## config.mk

```make
export PLATFORM = asap7
export DESIGN_NAME = mnist_mac_array_flat
export DESIGN_NICKNAME = d
export VERILOG_FILES = /design/src/rtl/mnist_mac_pkg.sv /design/src/rtl/mnist_mac_array_if.sv /design/src/rtl/mnist_mac_lane.sv /design/src/rtl/mnist_mac_array.sv /design/src/flat_wrapper.sv
export SDC_FILE = /design/constraint.sdc
export NUM_CORES = 1
export LEC_CHECK = 0
export ABC_AREA = 1
export BUFFER_PORTS_ARGS = -buffer_cell BUFx2_ASAP7_75t_R
export CORE_MARGIN = 1.2
export CORE_UTILIZATION = 30
export CORNER = TC
export DETAILED_ROUTE_END_ITERATION = 12
export PLACE_DENSITY = 0.44
export RECOVER_POWER = 50
export SLEW_MARGIN = 40
export SYNTH_ARGS = -nofsm -noshare
export SYNTH_HDL_FRONTEND = slang
export SYNTH_SLANG_ARGS = --single-unit
export TNS_END_PERCENT = 100
```

## constraint.sdc

```tcl
# times in ps, capacitances in fF
create_clock -name clk -period 2440 [get_ports clk]
set_input_delay 366 -clock clk [delete_from_list [all_inputs] [get_ports clk]]
set_output_delay 366 -clock clk [all_outputs]
set_load 2 [all_outputs]
```

## src/rtl/mnist_mac_pkg.sv

```systemverilog
// Shared types, default sizing and the saturating-add helper for the MNIST MAC array.
// PROD_W/CH_W describe the default configuration; parametrised modules derive their own.
package mnist_mac_pkg;

  localparam int DEF_DATA_W = 8;
  localparam int DEF_N_CH   = 4;
  localparam int DEF_LEN    = 16;
  localparam int DEF_ACC_W  = 20;
  localparam int PROD_W     = 2*DEF_DATA_W+1;
  localparam int CH_W       = $clog2(DEF_N_CH);

  typedef enum logic [1:0] {IDLE, ACCUM, ARGMAX, DONE} state_e;

  typedef struct packed {
    logic signed [63:0] sum;
    logic               sat;
  } sat_res_t;

  // Clamp a+b into the signed range of an acc_w-bit accumulator.
  function automatic sat_res_t sat_add(input logic signed [63:0] a,
                                       input logic signed [63:0] b,
                                       input int acc_w);
    logic signed [63:0] s;
    logic signed [63:0] hi;
    logic signed [63:0] lo;
    sat_res_t r;
    s  = a + b;
    hi = (64'sd1 <<< (acc_w-1)) - 64'sd1;
    lo = -hi - 64'sd1;
    r.sum = s;
    r.sat = 1'b0;
    if (s > hi) begin
      r.sum = hi;
      r.sat = 1'b1;
    end else if (s < lo) begin
      r.sum = lo;
      r.sat = 1'b1;
    end
    return r;
  endfunction

endpackage

```

## src/rtl/mnist_mac_array_if.sv

```systemverilog
// Pixel/weight beat stream: valid/ready handshake carrying one pixel and N_CH weights.
interface mnist_mac_array_if #(
  parameter int DATA_W = 8,
  parameter int N_CH   = 4
) ();
  logic                     in_valid;
  logic                     in_ready;
  logic [DATA_W-1:0]        px;
  logic [N_CH*DATA_W-1:0]   w;

  modport master (output in_valid, px, w, input in_ready);
  modport slave  (input in_valid, px, w, output in_ready);
endinterface

```

## src/rtl/mnist_mac_lane.sv

```systemverilog
// One class channel: unsigned pixel x signed weight, accumulated with sync clear.
// MNIST_MAC_SAT_EN selects saturating accumulation and exposes a per-beat clamp strobe.
module mnist_mac_lane
  import mnist_mac_pkg::*;
#(
  parameter int DATA_W = DEF_DATA_W,
  parameter int ACC_W  = DEF_ACC_W
) (
  input  logic                     clk,
  input  logic                     rst_n,
  input  logic                     clr_i,
  input  logic                     en_i,
  input  logic [DATA_W-1:0]        px_i,
  input  logic signed [DATA_W-1:0] w_i,
  output logic signed [ACC_W-1:0]  acc_o
`ifdef MNIST_MAC_SAT_EN
  ,
  output logic                     sat_o
`endif
);
  localparam int PW = 2*DATA_W+1;

  logic signed [PW-1:0]    prod;
  logic signed [ACC_W-1:0] prod_x;
  logic signed [ACC_W-1:0] sum;
  logic signed [ACC_W-1:0] acc_q, acc_d;

  // Zero-extended pixel makes the product a plain signed multiply.
  assign prod   = PW'($signed({1'b0, px_i})) * PW'(w_i);
  assign prod_x = ACC_W'(prod);

`ifdef MNIST_MAC_SAT_EN
  sat_res_t res;
  always_comb res = sat_add(64'(acc_q), 64'(prod_x), ACC_W);
  assign sum   = res.sum[ACC_W-1:0];
  assign sat_o = en_i & res.sat;
`else
  assign sum = acc_q + prod_x;
`endif

  always_comb begin
    acc_d = acc_q;
    if (clr_i)     acc_d = '0;
    else if (en_i) acc_d = sum;
  end

  always_ff @(posedge clk or negedge rst_n) begin
    if (!rst_n) acc_q <= '0;
    else        acc_q <= acc_d;
  end

  assign acc_o = acc_q;
endmodule

```

## src/rtl/mnist_mac_array.sv

```systemverilog
// N_CH-channel MAC over LEN beats followed by a sequential argmax; done pulses N_CH+1 cycles after the last beat.
// MNIST_MAC_SAT_EN: saturating accumulators plus a sticky sat_flag output.
module mnist_mac_array
  import mnist_mac_pkg::*;
#(
  parameter int DATA_W = DEF_DATA_W,
  parameter int N_CH   = DEF_N_CH,
  parameter int LEN    = DEF_LEN,
  parameter int ACC_W  = DEF_ACC_W
) (
  input  logic                      clk,
  input  logic                      rst_n,
  input  logic                      ena,
  input  logic                      start,
  mnist_mac_array_if.slave          beat,
  input  logic [$clog2(N_CH)-1:0]   rd_sel,
  output logic signed [ACC_W-1:0]   rd_acc,
  output logic                      busy,
  output logic                      done,
  output logic [$clog2(N_CH)-1:0]   class_idx,
  output logic signed [ACC_W-1:0]   class_score
`ifdef MNIST_MAC_SAT_EN
  ,
  output logic                      sat_flag
`endif
);
  localparam int SW = $clog2(N_CH);
  localparam int CW = (LEN > 1) ? $clog2(LEN) : 1;

  state_e                  state_q, state_d;
  logic [CW-1:0]           cnt_q, cnt_d;
  logic [SW-1:0]           k_q, k_d;
  logic [SW-1:0]           best_idx_q, best_idx_d;
  logic [SW-1:0]           idx_q, idx_d;
  logic signed [ACC_W-1:0] best_q, best_d;
  logic signed [ACC_W-1:0] score_q, score_d;
  logic signed [ACC_W-1:0] acc [N_CH];
  logic                    fire, clr;

  assign beat.in_ready = (state_q == ACCUM) && ena;
  assign fire          = beat.in_valid && beat.in_ready;
  assign clr           = (state_q == IDLE) && start && ena;

`ifdef MNIST_MAC_SAT_EN
  logic [N_CH-1:0] lane_sat;
  logic            sat_q, sat_d;
  assign sat_d    = clr ? 1'b0 : (sat_q | (|lane_sat));
  assign sat_flag = sat_q;
`endif

  for (genvar g = 0; g < N_CH; g++) begin : g_lane
    mnist_mac_lane #(.DATA_W(DATA_W), .ACC_W(ACC_W)) u_lane (
      .clk   (clk),
      .rst_n (rst_n),
      .clr_i (clr),
      .en_i  (fire),
      .px_i  (beat.px),
      .w_i   (beat.w[g*DATA_W +: DATA_W]),
      .acc_o (acc[g])
`ifdef MNIST_MAC_SAT_EN
      ,
      .sat_o (lane_sat[g])
`endif
    );
  end

  always_comb begin
    state_d    = state_q;
    cnt_d      = cnt_q;
    k_d        = k_q;
    best_d     = best_q;
    best_idx_d = best_idx_q;
    idx_d      = idx_q;
    score_d    = score_q;
    if (ena) begin
      case (state_q)
        IDLE: if (start) begin
          state_d = ACCUM;
          cnt_d   = '0;
        end
        ACCUM: if (fire) begin
          if (cnt_q == CW'(LEN-1)) begin
            cnt_d   = '0;
            k_d     = '0;
            state_d = ARGMAX;
          end else begin
            cnt_d = cnt_q + CW'(1);
          end
        end
        ARGMAX: begin
          // Strict compare keeps the lowest index on ties.
          if (k_q == '0 || acc[k_q] > best_q) begin
            best_d     = acc[k_q];
            best_idx_d = k_q;
          end
          if (k_q == SW'(N_CH-1)) begin
            idx_d   = best_idx_d;
            score_d = best_d;
            k_d     = '0;
            state_d = DONE;
          end else begin
            k_d = k_q + SW'(1);
          end
        end
        DONE:    state_d = IDLE;
        default: state_d = IDLE;
      endcase
    end
  end

  always_ff @(posedge clk or negedge rst_n) begin
    if (!rst_n) begin
      state_q    <= IDLE;
      cnt_q      <= '0;
      k_q        <= '0;
      best_q     <= '0;
      best_idx_q <= '0;
      idx_q      <= '0;
      score_q    <= '0;
`ifdef MNIST_MAC_SAT_EN
      sat_q      <= 1'b0;
`endif
    end else begin
      state_q    <= state_d;
      cnt_q      <= cnt_d;
      k_q        <= k_d;
      best_q     <= best_d;
      best_idx_q <= best_idx_d;
      idx_q      <= idx_d;
      score_q    <= score_d;
`ifdef MNIST_MAC_SAT_EN
      sat_q      <= sat_d;
`endif
    end
  end

  assign rd_acc      = acc[rd_sel];
  assign busy        = (state_q == ACCUM) || (state_q == ARGMAX);
  assign done        = (state_q == DONE) && ena;
  assign class_idx   = idx_q;
  assign class_score = score_q;
endmodule

```

## src/flat_wrapper.sv

```systemverilog
// flat-port wrapper written by rule: the top's interface ports become plain ports
module mnist_mac_array_flat import mnist_mac_pkg::*;
#(
  parameter int DATA_W = DEF_DATA_W,
  parameter int N_CH   = DEF_N_CH,
  parameter int LEN    = DEF_LEN,
  parameter int ACC_W  = DEF_ACC_W
)
  (clk, rst_n, ena, start, rd_sel, rd_acc, busy, done, class_idx, class_score, beat_in_valid, beat_px, beat_w, beat_in_ready);
  mnist_mac_array_if #(.DATA_W(DATA_W), .N_CH(N_CH)) beat_i ();
  input  logic clk;
  input  logic rst_n;
  input  logic ena;
  input  logic start;
  input  logic [$clog2(N_CH)-1:0] rd_sel;
  output logic signed [ACC_W-1:0] rd_acc;
  output logic busy;
  output logic done;
  output logic [$clog2(N_CH)-1:0] class_idx;
  output logic signed [ACC_W-1:0] class_score;
  input wire logic [$bits(beat_i.in_valid)-1:0] beat_in_valid;
  input wire logic [$bits(beat_i.px)-1:0] beat_px;
  input wire logic [$bits(beat_i.w)-1:0] beat_w;
  output wire logic [$bits(beat_i.in_ready)-1:0] beat_in_ready;
  assign beat_i.in_valid = beat_in_valid;
  assign beat_i.px = beat_px;
  assign beat_i.w = beat_w;
  assign beat_in_ready = beat_i.in_ready;
  mnist_mac_array #(.DATA_W(DATA_W), .N_CH(N_CH), .LEN(LEN), .ACC_W(ACC_W)) u_core (.clk(clk), .rst_n(rst_n), .ena(ena), .start(start), .beat(beat_i), .rd_sel(rd_sel), .rd_acc(rd_acc), .busy(busy), .done(done), .class_idx(class_idx), .class_score(class_score));
endmodule
```

==> impl_metrics.py, run 1 <==
metrics = {
    "timing": {
        "setup_viol": 0,
        "final.setup.tns_ps": 0,
        "finalHoldViolCount": 0,
        "fmax_ghz": 0.9409,
        "finalCritPeriodShare": 0.4356,
        "tightest_slew_ps": 252.0,
        "rsz0062_at_grt": "no",
        "slew_headroom": 0.2125,
        "period_needed_ps": 1063,
        "fin_hold_ws_ps": 63.25,
        "fin_ws_ps": 1377,
        "skew_ps": 12.46,
        "slew_viol_final": 0,
    },
    "synthesis": {
        "yosysMostFrequentCell": "INVx1",
        "avgSynthCellArea_um2": 0.1157,
        "synth_common_cells": "INVx1, NAND2x1, AND2x2, FAx1, AO21x1",
        "synth.cell_area_um2": 298.3,
        "yosysTopAreaCell": "DFFASRHQNx1",
        "synthTopCellsByArea": "DFFASRHQNx1, FAx1, NAND2x1, XOR2x2, INVx1",
        "ys_ff_latch": 132,
        "ys.flop_type": "DFFASRHQNx1",
        "ys_seq_area_frac": 0.1677,
        "async_reset_ff_frac": 1.000,
        "syn_inst": 2579,
        "ys_warn_count": 1,
        "synth.distinct_cells": 42,
        "synth.top_cell.area_share": 0.1677,
    },
    "route": {
        "first_pass_iters": 5,
        "drt_iter0_drc": 398,
        "drt-total-wl_mm": 7.754,
        "drcViolationCount": 0,
        "m2_length_mm": 3.310,
        "wl_per_cell_um": 2.555,
        "num_vias": 21150,
        "vias_per_cell": 6.967,
        "ant_nets": 0,
        "wl_m4_um": 483,
        "wl_m3_mm": 3.825,
    },
    "layout": {
        "multiInputGateArea_um2": 215.1,
        "area_growth_pct": 7.542,
        "regArea_um2": 50.04,
        "n_fill_cell": 4912,
        "fin_nets": 2977,
        "diodes": 0,
        "drive_gt1_frac": 0.2558,
    },
    "clocking": {
        "h-tree-depth": 4,
        "post_cts_resized": 0,
        "cts_sinks": 132,
        "cts_setup_buffers": 0,
        "hold_buffers": 0,
        "cts_buffers": 17,
        "path_clk_slew_ps": 15,
        "cts_buffer_depth": 2,
        "cts_tree": "built",
        "root_buffer": "BUFx8",
        "clock_latency_ps": 88,
    },
    "hold_path": {
        "hp-class": "reg -> reg",
        "whs_endpoint": "u_core.cnt_q[0]",
        "min_from": "u_core.cnt_q[0]",
        "holdPathStages": 1,
    },
    "critical_path": {
        "ff2ff_setup_slack_ps": 1712,
        "required_ps": 2494,
        "critPathKind": "in -> reg",
        "rr_worst_depth": 21,
        "crit_path_end_kind": "register",
        "start_kind": "input port",
        "r2r-start": "u_core.g_lane[1].u_lane.acc_o[4]",
        "arrival_ps": 1117,
        "worstReg2RegEnd": "u_core.g_lane[1].u_lane.acc_o[18]",
        "cp_max_fo": 28,
    },
    "global_routing": {
        "gr-usage-all-layers": 0.08286,
        "grt_max_degree": 84,
        "grt_pass1_vias": 20130,
        "grt_pass1_wl_mm": 11.77,
        "grt_remaining_overflow": 0,
    },
    "outcome": {
        "outcome": "finished clean",
    },
    "power": {
        "finalPower_mw": 1.149,
        "ir_drop_uv": 1302,
        "p_per_area_nw_per_um2": 3583,
        "p_leak_nw": 222.4,
    },
    "flow_run": {
        "maxCapViolCount": 0,
    },
    "floorplanning": {
        "core_area_um2": 986.0,
        "dieArea_um2": 1151,
        "io-pin-count": 92,
        "rows": 116,
        "start_util": 0.3025,
        "die_w_um": 33.93,
        "fp.dieH_um": 33.93,
    },
    "place": {
        "dp_worst_setup_slack_ps": 1287,
        "port_buffers": 91,
        "place.gp.congestion": 0.5833,
        "post-dp-hpwl_mm": 6.194,
    },
}
-- layer usage --
layer | GRT usage | part of all wire | up-vias
M1 | - | - | 7729
M4 | 0.01584 | 0.062 | 79
M6 | 0.004326 | 0.0021 | 2
M3 | 0.1677 | 0.49 | 879
M7 | 0.003043 | 0.0015 | -
M5 | 0.01115 | 0.014 | 2
M2 | 0.2026 | 0.43 | 12450
-- worst max-delay path, cell delays in order --
cell and delay, ps:
BUFx2 30, BUFx3 50, NAND2x1 34, XOR2x2 32, AO32x1 36, FAx1 44, INVx1 19, XOR2x2 32
FAx1 62, XOR2x2 39, FAx1 24, INVx1 18, FAx1 39, INVx1 24, FAx1 26, INVx1 19
NOR2x1 17, AO21x1 31, AND3x1 34, OA21x2 28, OAI21x1 13, AOI21x1 19, OAI21x1 14, AND2x2 23
OAI21x1 11
-- layout by cell type, fill, tap and decap left out, types with 112 or more instances in the layout --
master	n
FAx1	198
AO21x1	185
OAI21x1	140
XOR2x2	146
AND2x2	215
NOR2x1	184
TIEHIx1	132
AOI21x1	112
DFFASRHQNx1	132
INVx1	498
NAND2x1	279
-- metrics by stage --
stage,util,instance area (µm²),cells
final,0.3254,320.8,3035
after global routing,0.3254,320.8,3035
after CTS,0.3229,318.4,3023
after detailed placement,0.3160,311.5,2992
after global placement,0.3143,309.9,2985
after floorplan,-,304.0,2710
-- power breakdown --
part           leakage [nW]  internal (mW)  switching [mW]
combinational           190          0.384           0.542
clock                  10.4         0.0535          0.0342
sequential             21.8          0.100          0.0353
total                   222          0.538           0.611
-- kinds of logic (layout without fill, tap and decap cells) --
group,after synthesis,after routing,synth area share
flops,132,132,0.1677
xor+xnor,170,170,0.09169
simple gates,861,861,0.2832
other cells,1,132,0.0001466
compound gates,575,575,0.2058
fa+ha+maj,209,209,0.1403
buf+inv,631,665,0.1110
-- worst max path at each step --
stage / start / end / slack (ps)
floorplan: beat_px[0] / u_core.g_lane[1].u_lane.acc_o[18] / 1328
global placement: beat_px[3] / u_core.g_lane[0].u_lane.acc_o[18] / 1285
detailed placement: beat_px[3] / u_core.g_lane[1].u_lane.acc_o[18] / 1287
CTS: beat_px[3] / u_core.g_lane[1].u_lane.acc_o[18] / 1372
global route: beat_px[5] / u_core.g_lane[1].u_lane.acc_o[18] / 1332
finish: beat_px[0] / u_core.g_lane[1].u_lane.acc_o[18] / 1377
-- final cells by class --
class / count / area share
well taps: 291 / 0.02645
tie cells: 132 / 0.01800
repair buffers: 124 / 0.03740
flip-flops and latches: 132 / 0.1560
clock buffers: 21 / 0.01859
multi-input cells: 1815 / 0.6705
inverters: 510 / 0.07031
clock inverters: 10 / 0.002772
-- registers in the layout (all words and copies together) (netlist names) --
name,flops
u_core.best_q,20
u_core.class_idx,2
u_core.cnt_q,4
u_core.g_lane.u_lane.acc_o,80
u_core.best_idx_q,2
u_core.k_q,2
u_core.class_score,20
u_core.state_q,2
Power figures use the tool's default switching activity.
==> run 2: changes to the inputs <==
- ABC_AREA: 1 -> 0
- clock period: 2440 -> 980 ps (I/O delays scaled with it)
==> run 2 against run 1 <==
Against the previous run: the flow now finishes with violations (max-slew violations); utilization rose by 0.66 points; flip-flop and latch count did not move; power up 130%; wire length down 0.14%; area after synthesis fell by 6.1%; die area decreased by 5.7%; first-iteration DRC count grew 36%; critical path depth shrank 1; critical endpoint is now u_core.g_lane[3].u_lane.acc_o[18].
==> impl_metrics.py, run 2 <==
metrics = {
    "timing": {
        "rsz0062_at_grt": "no",
        "skew_ps": 8.590,
        "period_needed_ps": 903.0,
        "fmax_ghz": 1.107,
        "fin_ws_ps": 77.05,
        "finalHoldViolCount": 0,
        "slew_viol_final": 77,
        "slew_headroom": -0.2783,
        "tightest_slew_ps": 409.1,
        "finalCritPeriodShare": 0.9214,
        "setup_viol": 0,
    },
    "floorplanning": {
        "die_w_um": 32.95,
        "io-pin-count": 92,
        "rows": 112,
        "dieArea_um2": 1086,
        "start_util": 0.3035,
        "core_area_um2": 922.6,
        "fp.dieH_um": 32.95,
    },
    "clocking": {
        "h-tree-depth": 4,
        "root_buffer": "BUFx8",
        "cts_buffers": 17,
        "hold_buffers": 0,
        "cts_setup_buffers": 0,
        "cts_sinks": 132,
        "post_cts_resized": 0,
        "path_clk_slew_ps": 14,
        "clock_latency_ps": 86,
        "cts_buffer_depth": 2,
        "cts_tree": "built",
    },
    "place": {
        "dp_worst_setup_slack_ps": -11.47,
        "place.gp.congestion": 0.5755,
        "port_buffers": 91,
        "post-dp-hpwl_mm": 6.219,
    },
    "synthesis": {
        "async_reset_ff_frac": 1.000,
        "ys_ff_latch": 132,
        "yosysTopAreaCell": "DFFASRHQNx1",
        "yosysMostFrequentCell": "INVx1",
        "syn_inst": 2322,
        "avgSynthCellArea_um2": 0.1206,
        "synthTopCellsByArea": "DFFASRHQNx1, FAx1, XNOR2x2, AND2x2, AO21x1",
        "ys_warn_count": 1,
        "ys_seq_area_frac": 0.1787,
        "synth_common_cells": "INVx1, AND2x2, FAx1, XNOR2x2, AO21x1",
        "ys.flop_type": "DFFASRHQNx1",
        "synth.distinct_cells": 45,
        "synth.cell_area_um2": 280.0,
        "synth.top_cell.area_share": 0.1787,
    },
    "hold_path": {
        "hp-class": "reg -> reg",
    },
    "layout": {
        "diodes": 0,
        "final_common_cell": "INVx1",
        "largest_register_ffs": 80,
        "fin_nets": 2745,
        "drive_gt1_frac": 0.3573,
        "n_fill_cell": 4497,
        "final_cell_mix": "INVx1, AND2x2, FAx1",
        "area_growth_pct": 9.356,
    },
    "critical_path": {
        "required_ps": 1050,
        "cp_max_fo": 10,
        "start_kind": "input port",
        "arrival_ps": 973,
        "crit_path_end_kind": "register",
        "critPathKind": "in -> reg",
    },
    "global_routing": {
        "grt_max_degree": 77,
        "gr-usage-all-layers": 0.08682,
        "grt_pass1_wl_mm": 11.44,
        "grt_remaining_overflow": 0,
        "grt_pass1_vias": 18310,
    },
    "route": {
        "first_pass_iters": 4,
        "drcViolationCount": 0,
        "num_vias": 20440,
        "wl_per_cell_um": 2.771,
        "drt_iter0_drc": 543,
        "ant_nets": 0,
        "drt-total-wl_mm": 7.743,
        "vias_per_cell": 7.316,
    },
    "power": {
        "finalPower_mw": 2.657,
        "p_per_area_nw_per_um2": 8675,
        "p_leak_nw": 224.0,
        "ir_drop_uv": 2317,
    },
    "outcome": {
        "violations": "max-slew violations",
        "outcome": "finished with violations",
    },
    "flow_run": {
        "maxCapViolCount": 0,
    },
}
==> run 2: kinds of logic after synthesis <==
family                     Yosys count  synth area share
and+or+nand+nor                    711            0.2280
buffers and inverters              496           0.09434
xor gates and xnor gates           251            0.1439
other                                1         0.0001562
AOI/OAI and AO/OA                  488            0.1895
DFF                                132            0.1787
adders and majority gates          243            0.1654
==> run 2: worst max-delay path: stages <==
cell,delay [ps]
BUFx2,23
BUFx6f,24
BUFx3,30
NAND2x1,26
FAx1,67
FAx1,55
INVx1,22
FAx1,46
INVx1,22
FAx1,68
FAx1,93
INVx1,26
FAx1,36
INVx1,24
AO21x1,22
AO21x1,18
OA21x2,24
AO21x1,18
AO22x1,23
AND3x1,29
OA211x2,32
OA21x2,23
XNOR2x2,33
AO32x1,31
==> run 2: worst paths after layout <==
kind | from | end | slack, ps | cells past startpoint
max in group asynchronous | rst_n | u_core.g_lane[1].u_lane.acc_o[5] | 564 | 2
max | beat_px[5] | u_core.g_lane[3].u_lane.acc_o[18] | 77 | 24
max reg2reg | u_core.g_lane[1].u_lane.acc_o[5] | u_core.g_lane[1].u_lane.acc_o[18] | 126 | 22
min in group asynchronous | rst_n | u_core.class_idx[0] | 119 | 1
min | u_core.best_idx_q[1] | u_core.best_idx_q[1] | 58 | 1
min reg2reg | u_core.best_idx_q[1] | u_core.best_idx_q[1] | 58 | 1
==> run 2: layout make-up <==
cell class / instances / area, µm² / area share
Clock buffer: 17 / 5.307 / 0.01733
Clock inverter: 15 / 2.347 / 0.007665
Inverter: 357 / 15.62 / 0.05099
Multi-Input combinational cell: 1693 / 203.5 / 0.6646
Sequential cell: 132 / 50.04 / 0.1634
Tap cell: 281 / 8.194 / 0.02676
Tie cell: 132 / 5.774 / 0.01885
Timing Repair Buffer: 167 / 15.43 / 0.05037
==> run 2: layer usage <==
| layer | vias up | global-route usage | wire (µm) |
|---|---|---|---|
| M7 | - | 0 | 0 |
| M6 | 0 | 0 | 0 |
| M5 | 0 | 0.01194 | 95 |
| M4 | 62 | 0.02206 | 556 |
| M3 | 968 | 0.1704 | 3728 |
| M2 | 12180 | 0.2187 | 3362 |
| M1 | 7236 | - | - |
==> run 2: where the power goes <==
part / switching [mW] / internal [mW]
sequential: 0.0985 / 0.243
clock: 0.0948 / 0.124
combinational: 1.04 / 1.06
total: 1.23 / 1.42
==> run 2: per-stage QoR <==
step                      cells    util  hold WS [ps]  setup TNS (ps)  cell area, µm²
after CTS                  2792  0.3318         58.66               0           306.1
final                      2794  0.3319         58.13               0           306.2
after detailed placement   2760  0.3235         58.97          -14.73           298.4
after global placement     2751  0.3210         58.10          -15.27           296.2
after floorplan            2453       -         56.04               0           285.8
after global routing       2794  0.3319         61.27               0           306.2
==> run 3: changes to the inputs <==
- CTS_BUF_LIST: not set -> BUFx4_ASAP7_75t_R BUFx8_ASAP7_75t_R
- clock period: 980 -> 1010 ps (I/O delays scaled with it)
==> run 3 against run 2 <==
Against the previous run: the run now ends clean; combinational power is 4% lower; count of clock-buffer cells in the layout is 4 higher; global-route usage about the same; hold slack improved by 0.26 ps; highest routed layer unchanged; first-iteration DRC count decreased by 1.3%; largest power group unchanged; die area did not move; clock power shrank 37%; critical path depth unchanged; register-to-register slack got worse by 7 ps; setup slack got worse by 3.8 ps; via count decreased by 0.33%; flip-flop and latch count did not move.
==> impl_metrics.py, run 3 (synthesis results as in run 2) <==
metrics = {
    "critical_path": {
        "critPathKind": "in -> reg",
        "crit_path_end_kind": "register",
        "arrival_ps": 985,
        "required_ps": 1058,
        "cp_max_fo": 14,
        "start_kind": "input port",
    },
    "timing": {
        "finalHoldViolCount": 0,
        "slew_headroom": 0.4673,
        "skew_ps": 5.677,
        "fmax_ghz": 1.068,
        "setup_viol": 0,
        "slew_viol_final": 0,
        "period_needed_ps": 936.7,
        "final.setup.tns_ps": 0,
        "fin_hold_ws_ps": 58.39,
        "tightest_slew_ps": 170.5,
        "finalCritPeriodShare": 0.9275,
        "rsz0062_at_grt": "no",
    },
    "route": {
        "drt-total-wl_mm": 7.708,
        "vias_per_cell": 7.358,
        "wl_m4_um": 593,
        "num_vias": 20370,
        "drt_iter0_drc": 536,
        "drcViolationCount": 0,
        "top_layer": "M5",
        "m2_length_mm": 3.251,
        "first_pass_iters": 4,
        "wl_m3_mm": 3.750,
        "wl_per_cell_um": 2.784,
        "ant_nets": 0,
    },
    "power": {
        "p_leak_nw": 216.6,
        "ir_drop_uv": 2151,
        "p_per_area_nw_per_um2": 8272,
    },
    "clocking": {
        "clock_latency_ps": 70,
        "root_buffer": "BUFx8",
        "cts_buffers": 17,
        "hold_buffers": 0,
        "post_cts_resized": 0,
        "cts_buffer_depth": 2,
        "cts_tree": "built",
        "cts_sinks": 132,
        "cts_setup_buffers": 0,
        "h-tree-depth": 4,
        "path_clk_slew_ps": 17,
    },
    "layout": {
        "n_fill_cell": 4644,
        "regArea_um2": 50.04,
        "fin_nets": 2722,
        "final_cell_mix": "INVx1, AND2x2, FAx1",
        "final_common_cell": "INVx1",
        "drive_gt1_frac": 0.3509,
        "multiInputGateArea_um2": 203.5,
        "area_growth_pct": 7.419,
        "largest_register_ffs": 80,
        "diodes": 0,
    },
    "floorplanning": {
        "dieArea_um2": 1086,
        "core_area_um2": 922.6,
        "io-pin-count": 92,
        "rows": 112,
        "start_util": 0.3035,
        "die_w_um": 32.95,
        "fp.dieH_um": 32.95,
    },
    "outcome": {
        "outcome": "finished clean",
    },
    "hold_path": {
        "hp-class": "reg -> reg",
    },
    "global_routing": {
        "grt_remaining_overflow": 0,
        "gr-usage-all-layers": 0.08673,
        "grt_max_degree": 81,
        "grt_pass1_wl_mm": 11.46,
        "grt_pass1_vias": 18510,
    },
    "place": {
        "post-dp-hpwl_mm": 6.217,
        "place.gp.congestion": 0.5813,
        "port_buffers": 91,
    },
    "flow_run": {
        "maxCapViolCount": 0,
    },
}
[run 3: cell count changes in the layout (fill, tap and decap cells not counted), sizes merged]
cell     before  now
CKINVDC       4    0
INV         368  366
BUF         184  165
[run 3: layer usage]
layer	vias to the layer above	global-route usage
M7	-	0
M6	0	0
M5	0	0.01359
M4	67	0.02344
M3	944	0.1714
M2	12170	0.2142
M1	7190	-
[run 3: final timing paths]
path | from | depth (start not counted) | to | slack, ps
setup / recovery | beat_px[4] | 24 | u_core.g_lane[1].u_lane.acc_o[18] | 73
hold / removal | u_core.best_idx_q[1] | 1 | u_core.best_idx_q[1] | 58
setup reg to reg | u_core.g_lane[1].u_lane.acc_o[5] | 21 | u_core.g_lane[1].u_lane.acc_o[18] | 119
hold reg to reg | u_core.best_idx_q[1] | 1 | u_core.best_idx_q[1] | 58
max in group asynchronous | rst_n | 4 | u_core.g_lane[1].u_lane.acc_o[18] | 659
min in group asynchronous | rst_n | 1 | u_core.best_idx_q[0] | 84
[run 3: metrics by stage]
stage / utilization / total power, mW / instance area (µm²) / instances / setup slack, ps
final: 0.3260 / 2.488 / 300.8 / 2769 / 73.26
after CTS: 0.3267 / 2.505 / 301.4 / 2767 / 75.07
after floorplan: - / 2.130 / 285.8 / 2453 / 5.943
after global routing: 0.3260 / 2.609 / 300.8 / 2769 / 33.11
after global placement: 0.3180 / 2.343 / 293.4 / 2721 / 12.30
after detailed placement: 0.3222 / 2.364 / 297.3 / 2737 / -3.470
[run 3: worst max-delay path: stages]
cell      delay, ps
BUFx2            21
BUFx6f           25
NAND2x1          21
FAx1             64
FAx1             79
XOR2x2           50
FAx1             61
OR3x1            33
NAND2x1          16
FAx1             25
INVx1            19
FAx1             39
INVx1            24
FAx1             48
MAJx2            43
AOI221x1         25
OR4x1            44
OA221x2          32
MAJx2            32
OA21x2           27
OA21x2           25
XOR2x2           35
AO21x1           19
OA21x2           21
[run 3: layout make-up]
cell class | count | share of cell area
Inverter | 357 | 0.05191
Clock inverter | 9 | 0.002326
Sequential cell | 132 | 0.1663
Clock buffer | 21 | 0.01149
Tie cell | 132 | 0.01919
Multi-Input combinational cell | 1693 | 0.6766
Timing Repair Buffer | 144 | 0.04488
Tap cell | 281 | 0.02724
[run 3: where the power goes]
| group | internal [mW] | total, mW | switching [mW] |
|---|---|---|---|
| Sequential | 0.235 | 0.332 | 0.0968 |
| Combinational | 1.01 | 2.02 | 1.01 |
| Clock | 0.0690 | 0.137 | 0.0683 |
